**src/rtl/lfsr_prbs_gen.sv**
```systemverilog
// Parametrised Fibonacci/Galois LFSR with seed load, step enable and a valid/ready word packer.
// Optional macro LFSR_PERIOD_CNT_EN adds a sequence-period measurement counter.
module lfsr_prbs_gen #(
   parameter int unsigned      WIDTH  = 16,
   parameter logic [WIDTH-1:0] TAPS   = 16'hB400,
   parameter logic [WIDTH-1:0] SEED   = WIDTH'(1),
   parameter int unsigned      OUT_W  = 8,
   parameter bit               GALOIS = 1'b0
) (
   input  logic             clk,
   input  logic             rst_n,
   input  logic             load_n,
   input  logic [WIDTH-1:0] seed,
   input  logic             en,
   output logic             out_valid,
   input  logic             out_ready,
   output logic [OUT_W-1:0] out_data,
   output logic             out_bit,
   output logic [WIDTH-1:0] state,
   output logic             lockup,
   output logic [WIDTH-1:0] period,
   output logic             period_done
);

   // state | meaning
   // FILL  | collecting bits, LFSR steps on each enabled edge
   // HOLD  | complete word presented, LFSR frozen until out_ready

   typedef enum logic [0:0] {FILL = 1'b0, HOLD = 1'b1} fsm_t;

   localparam int unsigned      CNT_W     = (OUT_W > 1) ? $clog2(OUT_W) : 1;
   localparam logic [CNT_W-1:0] LAST_BIT  = CNT_W'(OUT_W - 1);
   localparam logic [WIDTH-1:0] ONE       = WIDTH'(1);
   localparam logic [WIDTH-1:0] RST_STATE = (SEED == '0) ? ONE : SEED;

   fsm_t             fsm_q, fsm_d;
   logic [WIDTH-1:0] state_d;
   logic [OUT_W-1:0] data_d;
   logic [CNT_W-1:0] bit_cnt, cnt_d;
   logic             valid_d;
   logic             lockup_d;
   logic [WIDTH-1:0] fib_next, gal_next, step_next;

   assign fib_next  = {state[WIDTH-2:0], ^(state & TAPS)};
   assign gal_next  = {state[WIDTH-2:0], 1'b0} ^ (state[WIDTH-1] ? TAPS : '0);
   assign step_next = GALOIS ? gal_next : fib_next;

   always_comb begin
      fsm_d    = fsm_q;
      state_d  = state;
      data_d   = out_data;
      cnt_d    = bit_cnt;
      valid_d  = out_valid;
      lockup_d = 1'b0;
      if (!load_n) begin
         state_d  = (seed == '0) ? ONE : seed;
         lockup_d = (seed == '0);
         cnt_d    = '0;
         valid_d  = 1'b0;
         data_d   = '0;
         fsm_d    = FILL;
      end else begin
         case (fsm_q)
            FILL: begin
               if (en) begin
                  // a degenerate tap mask must still never reach the all-zero state
                  state_d = (step_next == '0) ? ONE : step_next;
                  data_d  = (out_data << 1) | OUT_W'(state[WIDTH-1]);
                  if (bit_cnt == LAST_BIT) begin
                     cnt_d   = '0;
                     valid_d = 1'b1;
                     fsm_d   = HOLD;
                  end else begin
                     cnt_d = bit_cnt + CNT_W'(1);
                  end
               end
            end
            HOLD: begin
               valid_d = 1'b1;
               if (out_ready) begin
                  valid_d = 1'b0;
                  fsm_d   = FILL;
               end
            end
            default: fsm_d = FILL;
         endcase
      end
   end

   always_ff @(posedge clk or negedge rst_n) begin
      if (!rst_n) begin
         fsm_q     <= FILL;
         state     <= RST_STATE;
         out_data  <= '0;
         bit_cnt   <= '0;
         out_valid <= 1'b0;
         lockup    <= 1'b0;
      end else begin
         fsm_q     <= fsm_d;
         state     <= state_d;
         out_data  <= data_d;
         bit_cnt   <= cnt_d;
         out_valid <= valid_d;
         lockup    <= lockup_d;
      end
   end

   assign out_bit = state[WIDTH-1];

`ifdef LFSR_PERIOD_CNT_EN
   logic             step;
   logic [WIDTH-1:0] cap_q;
   logic [WIDTH-1:0] pcnt_q;
   logic [WIDTH-1:0] period_q;
   logic             done_q;

   assign step = load_n && (fsm_q == FILL) && en;

   always_ff @(posedge clk or negedge rst_n) begin
      if (!rst_n) begin
         cap_q    <= RST_STATE;
         pcnt_q   <= '0;
         period_q <= '0;
         done_q   <= 1'b0;
      end else if (!load_n) begin
         cap_q    <= state_d;
         pcnt_q   <= '0;
         period_q <= '0;
         done_q   <= 1'b0;
      end else if (step && !done_q && (pcnt_q != '1)) begin
         // saturation at all-ones stops counting without declaring a period
         pcnt_q <= pcnt_q + ONE;
         if (state_d == cap_q) begin
            period_q <= pcnt_q + ONE;
            done_q   <= 1'b1;
         end
      end
   end

   assign period      = period_q;
   assign period_done = done_q;
`else
   assign period      = '0;
   assign period_done = 1'b0;
`endif

endmodule

```
**config.mk**
```make
export PLATFORM = ihp-sg13g2
export DESIGN_NAME = lfsr_prbs_gen
export DESIGN_NICKNAME = d
export VERILOG_FILES = /design/src/rtl/lfsr_prbs_gen.sv
export SDC_FILE = /design/constraint.sdc
export NUM_CORES = 1
export LEC_CHECK = 0
export BUFFER_PORTS_ARGS = -buffer_cell sg13g2_buf_4
export CAP_MARGIN = 30
export CORE_MARGIN = 20
export CORE_UTILIZATION = 54
export CTS_CLUSTER_DIAMETER = 60
export DETAILED_ROUTE_END_ITERATION = 8
export PLACE_DENSITY_LB_ADDON = 0.08
export SKIP_LAST_GASP = 1
export SYNTH_ARGS = -nofsm -noshare
export SYNTH_HDL_FRONTEND = slang
export SYNTH_SLANG_ARGS = --single-unit
```
**constraint.sdc**
```tcl
create_clock -name clk -period 1.59 [get_ports clk]
set_input_delay 0 -clock clk [delete_from_list [all_inputs] [get_ports clk]]
set_output_delay 0 -clock clk [all_outputs]
set_load 0.02 [all_outputs]
```
==> results of run 1 <==
==> registers in the layout, summed over array words and instances, names as in the netlist <==
signal	count
fsm_q	1
out_data	8
bit_cnt	3
state	16
out_valid	1
lockup	1
==> where the power goes <==
part / switching, W / internal, W
combinational: 0.000138 / 0.000187
sequential: 0.0000454 / 0.00108
clock: 0.000175 / 0.000210
==> kinds of logic after synthesis <==
kind of cell / after synthesis / share of synthesized area [%]
compound gates: 5 / 1.629
flops: 30 / 50.78
mux: 36 / 23.14
other cells: 1 / 0.2508
xor+xnor: 6 / 3.009
buf+inv: 27 / 9.216
simple gates: 36 / 11.98
==> area by class of cell <==
class                   count  area share (%)
repair buffers             76           26.79
tie cells                  17           3.119
flip-flops and latches     30           37.16
inverters                   2          0.2752
clock inverters             2          0.2752
multi-input cells          83           29.08
clock buffers               9           3.303
==> repair_timing <==
action / 4_1_cts / 5_1_grt
hold buffers: 16 / 2
setup endpoints to repair: 0 / 0
hold endpoints to repair: 17 / 2
==> critical path: stages (launching register included) <==
cell,delay (ps)
dfrbpq_1,200
nor2b_2,170
buf_2,210
mux2_1,190
mux2_1,130
==> per-stage QoR <==
stage | setup WS [ps] | hold WS [ps] | total power (W) | util [%]
finish | 574.8 | 23.94 | 0.001838 | 79.68
floorplan | 772.2 | 97.01 | 0.001308 | -
global placement | 610.1 | 191.7 | 0.001427 | 70.91
CTS | 572.8 | 1.625 | 0.001839 | 79.02
detailed placement | 592.2 | 192.4 | 0.001433 | 70.91
global route | 511.4 | 15.33 | 0.001907 | 79.68
==> cells in the mapped netlist (2+ instances only) <==
library cell and number:
buf_2 2, dfrbpq_1 30, inv_1 2, nand4_1 2, nor2_1 5, and2_1 12
xnor2_1 4, mux2_1 27, a21oi_1 3, nor4_1 7, mux2_2 9, nand2_1 2
buf_1 20, buf_8 2, xor2_1 2, nand3_1 2
==> metal layers <==
metal	track usage (%)	share of wire, %	up-vias
Metal4	0.1528	1.7	0
Metal1	-	-	633
Metal2	16.97	51	563
Metal3	11.91	48	25
Metal5	0	0	-
==> how the worst max path moves through the flow <==
stage / to / slack [ps] / depth (start not counted)
finish: state[8]$_DFFE_PN0P_ / 570 / 4
global route: state[8]$_DFFE_PN0P_ / 510 / 4
CTS: state[8]$_DFFE_PN0P_ / 570 / 4
detailed placement: state[8]$_DFFE_PN0P_ / 590 / 4
global placement: state[15]$_DFFE_PN0P_ / 610 / 4
floorplan: state[10]$_DFFE_PN0P_ / 770 / 5
==> metrics.yaml, run 1 <==
crit_start: "fsm_q$_DFF_PN0_"
track_usage_pct: 7.098
skew_ps: 1.409
fin_cells: 219
io_pins: 65
die_x_um: 113.2
wire_per_inst_um: 28.32
io_buffers: 47
cts.sinks: 30
dp_hpwl_um: 4778
n_fill_cell: 192
timing.rr.end: "state[8]$_DFFE_PN0P_"
fin_crit_sh_pct: 63.85
drt_iter0_markers: 85
wl_um: 6203
p_leak_nw: 99.83
grt_setup_unrepaired: "false"
design.core.area_sq_um: 4964
fin_area_sq_um: 3955
drv_fanout: 0
grt_max_degree: 9
hold_end: "fsm_q$_DFF_PN0_"
place_area_sq_um: 3520
clk_pin_slew_worst_paths_ps: 40
powerDensity_nw_per_um2: 464.6
place_congestion: 0.5621
hp-class: "in2reg"
final_hold_viol_count: 0
well_tap_count: 0
viasPerCell: 5.575
metal3_length_um: 2963
required_ps: 1680
fmax_mhz: 985.0
area_growth_pct: 36.68
holdPathStages: 4
fin_setup_tns_ps: 0
crit_type: "reg2reg"
drive_gt1_share_pct: 31.96
ys.flop_type: "dfrbpq_1"
ir_worst_vdd_mv: 3.329
rr_startpoint: "fsm_q$_DFF_PN0_"
status: "finished, final reports clean"
metal2Wirelength_um: 3135
maxCapViolCount: 0
multiInputGateArea_sq_um: 1150
antenna_cells: 0
setup_viol: 0
yosysUniqueCellTypes: 26
syn_avg_cell_area_sq_um: 20.52
die_h_um: 113.2
synth_largest_area_cell: "dfrbpq_1"
startpoint_type: "register"
antenna_left: 0
synth.top_cell.area_share_pct: 50.78
post_cts_resized: 0
route.detailed.drc: 0
vias: 1221
clk_latency_ps: 210
grt_pass1_vias: 1389
ys_seq_area_share_pct: 50.78
max-slew-margin-rel_pct: 90.39
syn_inst: 141
synth.ff_latch_count: 30
dieArea_sq_um: 12820
grt_pass1_wl_um: 9604
critical_path_arrival_ps: 1110
cts_buffer_depth: 2
fin_crit_ps: 1015
overflow: 0
layout_common_cells: "56 x buf_4, 30 x dfrbpq_1, 27 x mux2_1"
endpoint_kind: "register"
tightestPinTransition_ps: 241.0
cp_max_fo: 8
drv_slew: 0
dp_cells: 190
ff_latch_area_sq_um: 1470
netlist_area_sq_um: 2894
tritoncts: "done"
synth_area_leaders: "dfrbpq_1 51%, mux2_1 17%, mux2_2 6.2%, buf_1 5.0%, and2_1 3.8%"
final_common_cell: "buf_4"
r2r_cells: 4
drtPass1Iterations: 3
r2r_slack_ps: 570
dr_wl_metal4_um: 104
worstHoldStart: "out_ready"
cts_setup_buffers: 0
grt_antenna_before_repair: 0
nets: 240
yosysWarnings: 1
num_rows: 18
root_buffer: "buf_4"
numCtsBuffers: 9
start_util_pct: 58.30
htreeDepth: 3
Note: power is estimated with default switching activity, not from simulation.
==> inputs of run 2 (changes only) <==
CORE_UTILIZATION = 50   (was 54)
clock period = 1 ns   (was 1.59 ns; I/O delays follow)
==> metrics.yaml, run 2 (synthesis results as in run 1) <==
status: "finished, final reports clean"
p_leak_nw: 126.7
design.core.area_sq_um: 5447
skew_ps: 3.301
drtPass1Iterations: 4
post_cts_resized: 0
track_usage_pct: 6.586
reg_top3: "state x16, out_data x8, bit_cnt x3"
io_buffers: 47
clk_pin_slew_worst_paths_ps: 40
clockPowerShare_pct: 21.0
antenna_left: 0
place_congestion: 0.5664
vias: 1201
maxCapViolCount: 0
setup_viol: 0
p_total_w: 0.002929
largest_register_ffs: 16
dieArea_sq_um: 13470
r2r_slack_ps: 80
root_buffer: "buf_4"
fmax_mhz: 1071
wl_um: 6153
cts.sinks: 30
required_ps: 1100
grt_pass1_wl_um: 9547
tritoncts: "done"
area_growth_pct: 37.93
fin_setup_tns_ps: 0
rr_startpoint: "fsm_q$_DFF_PN0_"
ir_worst_vdd_mv: 5.231
netSwitchingFraction_pct: 19.50
critical_path_arrival_ps: 1030
die_h_um: 116.1
nets: 243
p_seq_share_pct: 61.0
p_sw_w: 0.0005713
grt_max_degree: 9
grt_antenna_before_repair: 0
crit_start: "seed[4]"
final_common_cell: "buf_4"
holdPathStages: 4
r2r_cells: 4
p_int_w: 0.002358
io_pins: 65
startpoint_type: "input port"
final_hold_viol_count: 0
dp_hpwl_um: 4850
slowest_delay_ps: 360
wire_per_inst_um: 27.72
path_buf_inv: 2
viasPerCell: 5.410
fin_crit_ps: 933.7
num_rows: 19
endpoint_kind: "register"
fin_crit_sh_pct: 93.37
cp_top_family: "buffers and inverters"
p_comb_share_pct: 18.0
cp_max_fo: 2
grt_setup_unrepaired: "false"
critPathSlowestCell: "dlygate4sd3_1"
numCtsBuffers: 9
cp.depth: 6
drive_gt1_share_pct: 32.43
tightestPinTransition_ps: 230.7
path_cells: "dlygate4sd3_1 -> buf_4 -> nor4_1 -> nand4_1 -> a22oi_1 -> o21ai_1"
overflow: 0
well_tap_count: 0
route.detailed.drc: 0
grt_pass1_vias: 1394
antenna_cells: 0
drv_fanout: 0
clk_latency_ps: 220
cp-endpoint: "state[0]$_DFFE_PN1P_"
hp-class: "in2reg"
htreeDepth: 3
layout_common_cells: "58 x buf_4, 30 x dfrbpq_1, 27 x mux2_1"
timing.hold.ws_ps: 41.32
die_x_um: 116.1
start_util_pct: 53.13
drt_iter0_markers: 83
powerDensity_nw_per_um2: 733.8
cts_buffer_depth: 2
timing.rr.end: "state[13]$_DFFE_PN0P_"
crit_type: "in2reg"
drv_slew: 0
regMostFlops: "state"
max-slew-margin-rel_pct: 90.80
==> run 2: changes by cell type in the layout (fill, tap and decap cells not counted) <==
cell   previous run  this run
buf_1             9        10
buf_4            56        58
==> run 2: area by class of cell <==
cell class	instances	area, sq um
clock buffer	9	130.6
clock inverter	2	10.89
fill	238	1455
inverter	2	10.89
multi-input combinational	83	1150
sequential	30	1470
tie	17	123.4
timing repair buffer	79	1096
==> run 2: layer usage <==
layer / vias up / track usage [%] / routed length [um]
Metal1: 641 / - / -
Metal4: 0 / 0 / 82
Metal2: 544 / 15.94 / 3173
Metal3: 16 / 10.99 / 2897
Metal5: - / 0 / 0
==> run 2: power groups by stage <==
stage | clock, W | combinational, W | sequential, W
2_1_floorplan | 0 | 0.000250 | 0.00183
3_3_place_gp | 0 | 0.000475 | 0.00180
3_5_place_dp | 0 | 0.000480 | 0.00180
4_1_cts | 0.000628 | 0.000528 | 0.00179
5_1_grt | 0.000668 | 0.000569 | 0.00180
6_report | 0.000615 | 0.000527 | 0.00179
==> run 2: timing repair <==
item                                   CTS  global route
endpoints found under the hold margin   18             0
hold buffers                            18             0
setup buffers                            0             0
==> run 2: metrics by stage <==
stage,utilization [%],std cells,setup slack [ps],instance area [sq um]
2_1_floorplan,-,157,182.2,3010
3_3_place_gp,65.29,193,125.6,3556
3_5_place_dp,65.29,193,102.1,3556
4_1_cts,73.28,222,86.73,3992
5_1_grt,73.28,222,10.76,3992
6_report,73.28,222,66.28,3992
==> run 2: worst min path at each step <==
stage          slack [ps]                      to     from
6_report               40        lockup$_DFF_PN0_  seed[0]
5_1_grt                40        lockup$_DFF_PN0_  seed[0]
4_1_cts                30        lockup$_DFF_PN0_  seed[0]
3_5_place_dp          180    state[1]$_DFFE_PN0P_   load_n
3_3_place_gp          180    state[1]$_DFFE_PN0P_   load_n
2_1_floorplan         100  bit_cnt[0]$_DFFE_PN0P_    rst_n
==> run 2: worst min-delay path, cell delays in order <==
cell,delay [ps]
buf_4,70
nor4_1,50
nand4_1,60
nor2_1,40
==> inputs of run 3 (changes only) <==
CELL_PAD_IN_SITES_DETAIL_PLACEMENT = 0   (was unset)
CELL_PAD_IN_SITES_GLOBAL_PLACEMENT = 1   (was unset)
CORE_UTILIZATION = 40   (was 50)
SKIP_CTS_REPAIR_TIMING = 1   (was unset)
==> metrics.yaml, run 3 (synthesis results as in run 1) <==
status: "finished, final reports clean"
drtPass1Iterations: 4
reg_top3: "state x16, out_data x8, bit_cnt x3"
metal2Wirelength_um: 3188
place_congestion: 0.5428
num_rows: 21
cp_max_fo: 2
netSwitchingFraction_pct: 19.57
worstHoldStart: "out_ready"
dieArea_sq_um: 15640
tritoncts: "done"
antenna_cells: 0
overflow: 0
track_usage_pct: 5.549
setup_viol: 0
well_tap_count: 0
drt_iter0_markers: 31
grt_pass1_wl_um: 9014
die_h_um: 125.1
p_int_w: 0.002353
clk_latency_ps: 220
cts_buffer_depth: 2
skew_ps: 3.679
final_hold_viol_count: 0
fin_crit_ps: 926.9
ir_worst_vdd_mv: 5.910
dp_hpwl_um: 4753
n_fill_cell: 362
grt_max_degree: 9
p_leak_nw: 202.7
slowest_delay_ps: 380
drv_fanout: 0
largest_register_ffs: 16
final_common_cell: "buf_4"
grt_pass1_vias: 1274
fmax_mhz: 1079
p_comb_share_pct: 17.5
topRoutingLayerUsed: "Metal4"
drv_slew: 0
hp-class: "in2reg"
die_x_um: 125.1
r2r_slack_ps: 100
holdPathStages: 4
io_buffers: 47
layout_common_cells: "57 x buf_4, 30 x dfrbpq_1, 27 x mux2_1"
fin_crit_sh_pct: 92.69
start_util_pct: 43.15
regMostFlops: "state"
grt_antenna_before_repair: 0
rr_startpoint: "fsm_q$_DFF_PN0_"
powerDensity_nw_per_um2: 738.6
drive_gt1_share_pct: 32.27
htreeDepth: 3
startpoint_type: "input port"
p_sw_w: 0.0005726
endpoint_kind: "register"
hold_end: "out_valid$_DFFE_PN0P_"
critPathSlowestCell: "dlygate4sd3_1"
path_cells: "dlygate4sd3_1 -> buf_4 -> nor4_1 -> nand4_1 -> a22oi_1 -> o21ai_1"
timing.rr.end: "out_data[6]$_DFFE_PN0P_"
r2r_cells: 4
crit_start: "seed[12]"
numCtsBuffers: 9
viasPerCell: 5.200
fin_cells: 220
grt_setup_unrepaired: "false"
root_buffer: "buf_4"
area_growth_pct: 36.87
nets: 241
max-slew-margin-rel_pct: 90.98
clockPowerShare_pct: 21.4
fin_setup_tns_ps: 0
clk_pin_slew_worst_paths_ps: 40
vias: 1144
wl_um: 6130
maxCapViolCount: 0
critical_path_arrival_ps: 1030
cts.sinks: 30
antenna_left: 0
design.core.area_sq_um: 6706
dp_cells: 192
wire_per_inst_um: 27.86
metal3_length_um: 2932
dr_wl_metal4_um: 10
tightestPinTransition_ps: 226.1
route.detailed.drc: 0
crit_type: "in2reg"
required_ps: 1100
p_seq_share_pct: 61.2
io_pins: 65
-- run 3: changes by cell type in the layout (fill, tap and decap cells not counted) --
cell / change
buf_4: -1
dlygate4sd3_1: -1
-- run 3: final cells by class --
| class | count | area, sq um | area share [%] |
|---|---|---|---|
| clock buffers | 9 | 130.6 | 3.298 |
| flip-flops and latches | 30 | 1470 | 37.10 |
| repair buffers | 77 | 1065 | 26.89 |
| tie cells | 17 | 123.4 | 3.115 |
| inverters | 2 | 10.89 | 0.2749 |
| clock inverters | 2 | 10.89 | 0.2749 |
| multi-input cells | 83 | 1150 | 29.04 |
-- run 3: worst max path at each step --
stage / to / cells after the start / slack (ps)
global route: state[0]$_DFFE_PN1P_ / 6 / 30
floorplan: state[10]$_DFFE_PN0P_ / 5 / 180
global placement: out_data[6]$_DFFE_PN0P_ / 4 / 140
CTS: out_data[6]$_DFFE_PN0P_ / 4 / 90
detailed placement: out_data[3]$_DFFE_PN0P_ / 4 / 110
finish: state[0]$_DFFE_PN1P_ / 6 / 70
-- run 3: power groups by stage --
stage                     clock network (W)  registers [W]  logic [W]
after detailed placement                  0        0.00181   0.000468
after global placement                    0        0.00181   0.000469
after floorplan                           0        0.00183   0.000250
final                              0.000625        0.00179   0.000511
after global routing               0.000700        0.00180   0.000551
after CTS                          0.000650        0.00179   0.000471
-- run 3: metrics by stage --
stage / power, W / util [%] / worst slack, ps / hold slack [ps] / cell area (sq um)
global route: 0.003051 / 59.06 / 31.94 / 8.771 / 3961
finish: 0.002926 / 59.06 / 73.15 / 3.764 / 3961
CTS: 0.002912 / 54.92 / 93.17 / -67.83 / 3683
detailed placement: 0.002275 / 52.81 / 107.6 / 169.5 / 3542
floorplan: 0.002079 / - / 182.2 / 97.01 / 3010
global placement: 0.002275 / 52.81 / 138.6 / 168.8 / 3542
-- run 3: critical path, delay by kind of cell --
kind / cells / cell delay (ps)
AOI/OAI and AO/OA: 2 / 170
buffers and inverters: 2 / 470
and+or+nand+nor: 2 / 400
-- run 3: layer usage --
| layer | vias up | track usage, % |
|---|---|---|
| Metal1 | 637 | - |
| Metal4 | 0 | 0 |
| Metal5 | - | 0 |
| Metal3 | 2 | 9.685 |
| Metal2 | 505 | 12.87 |
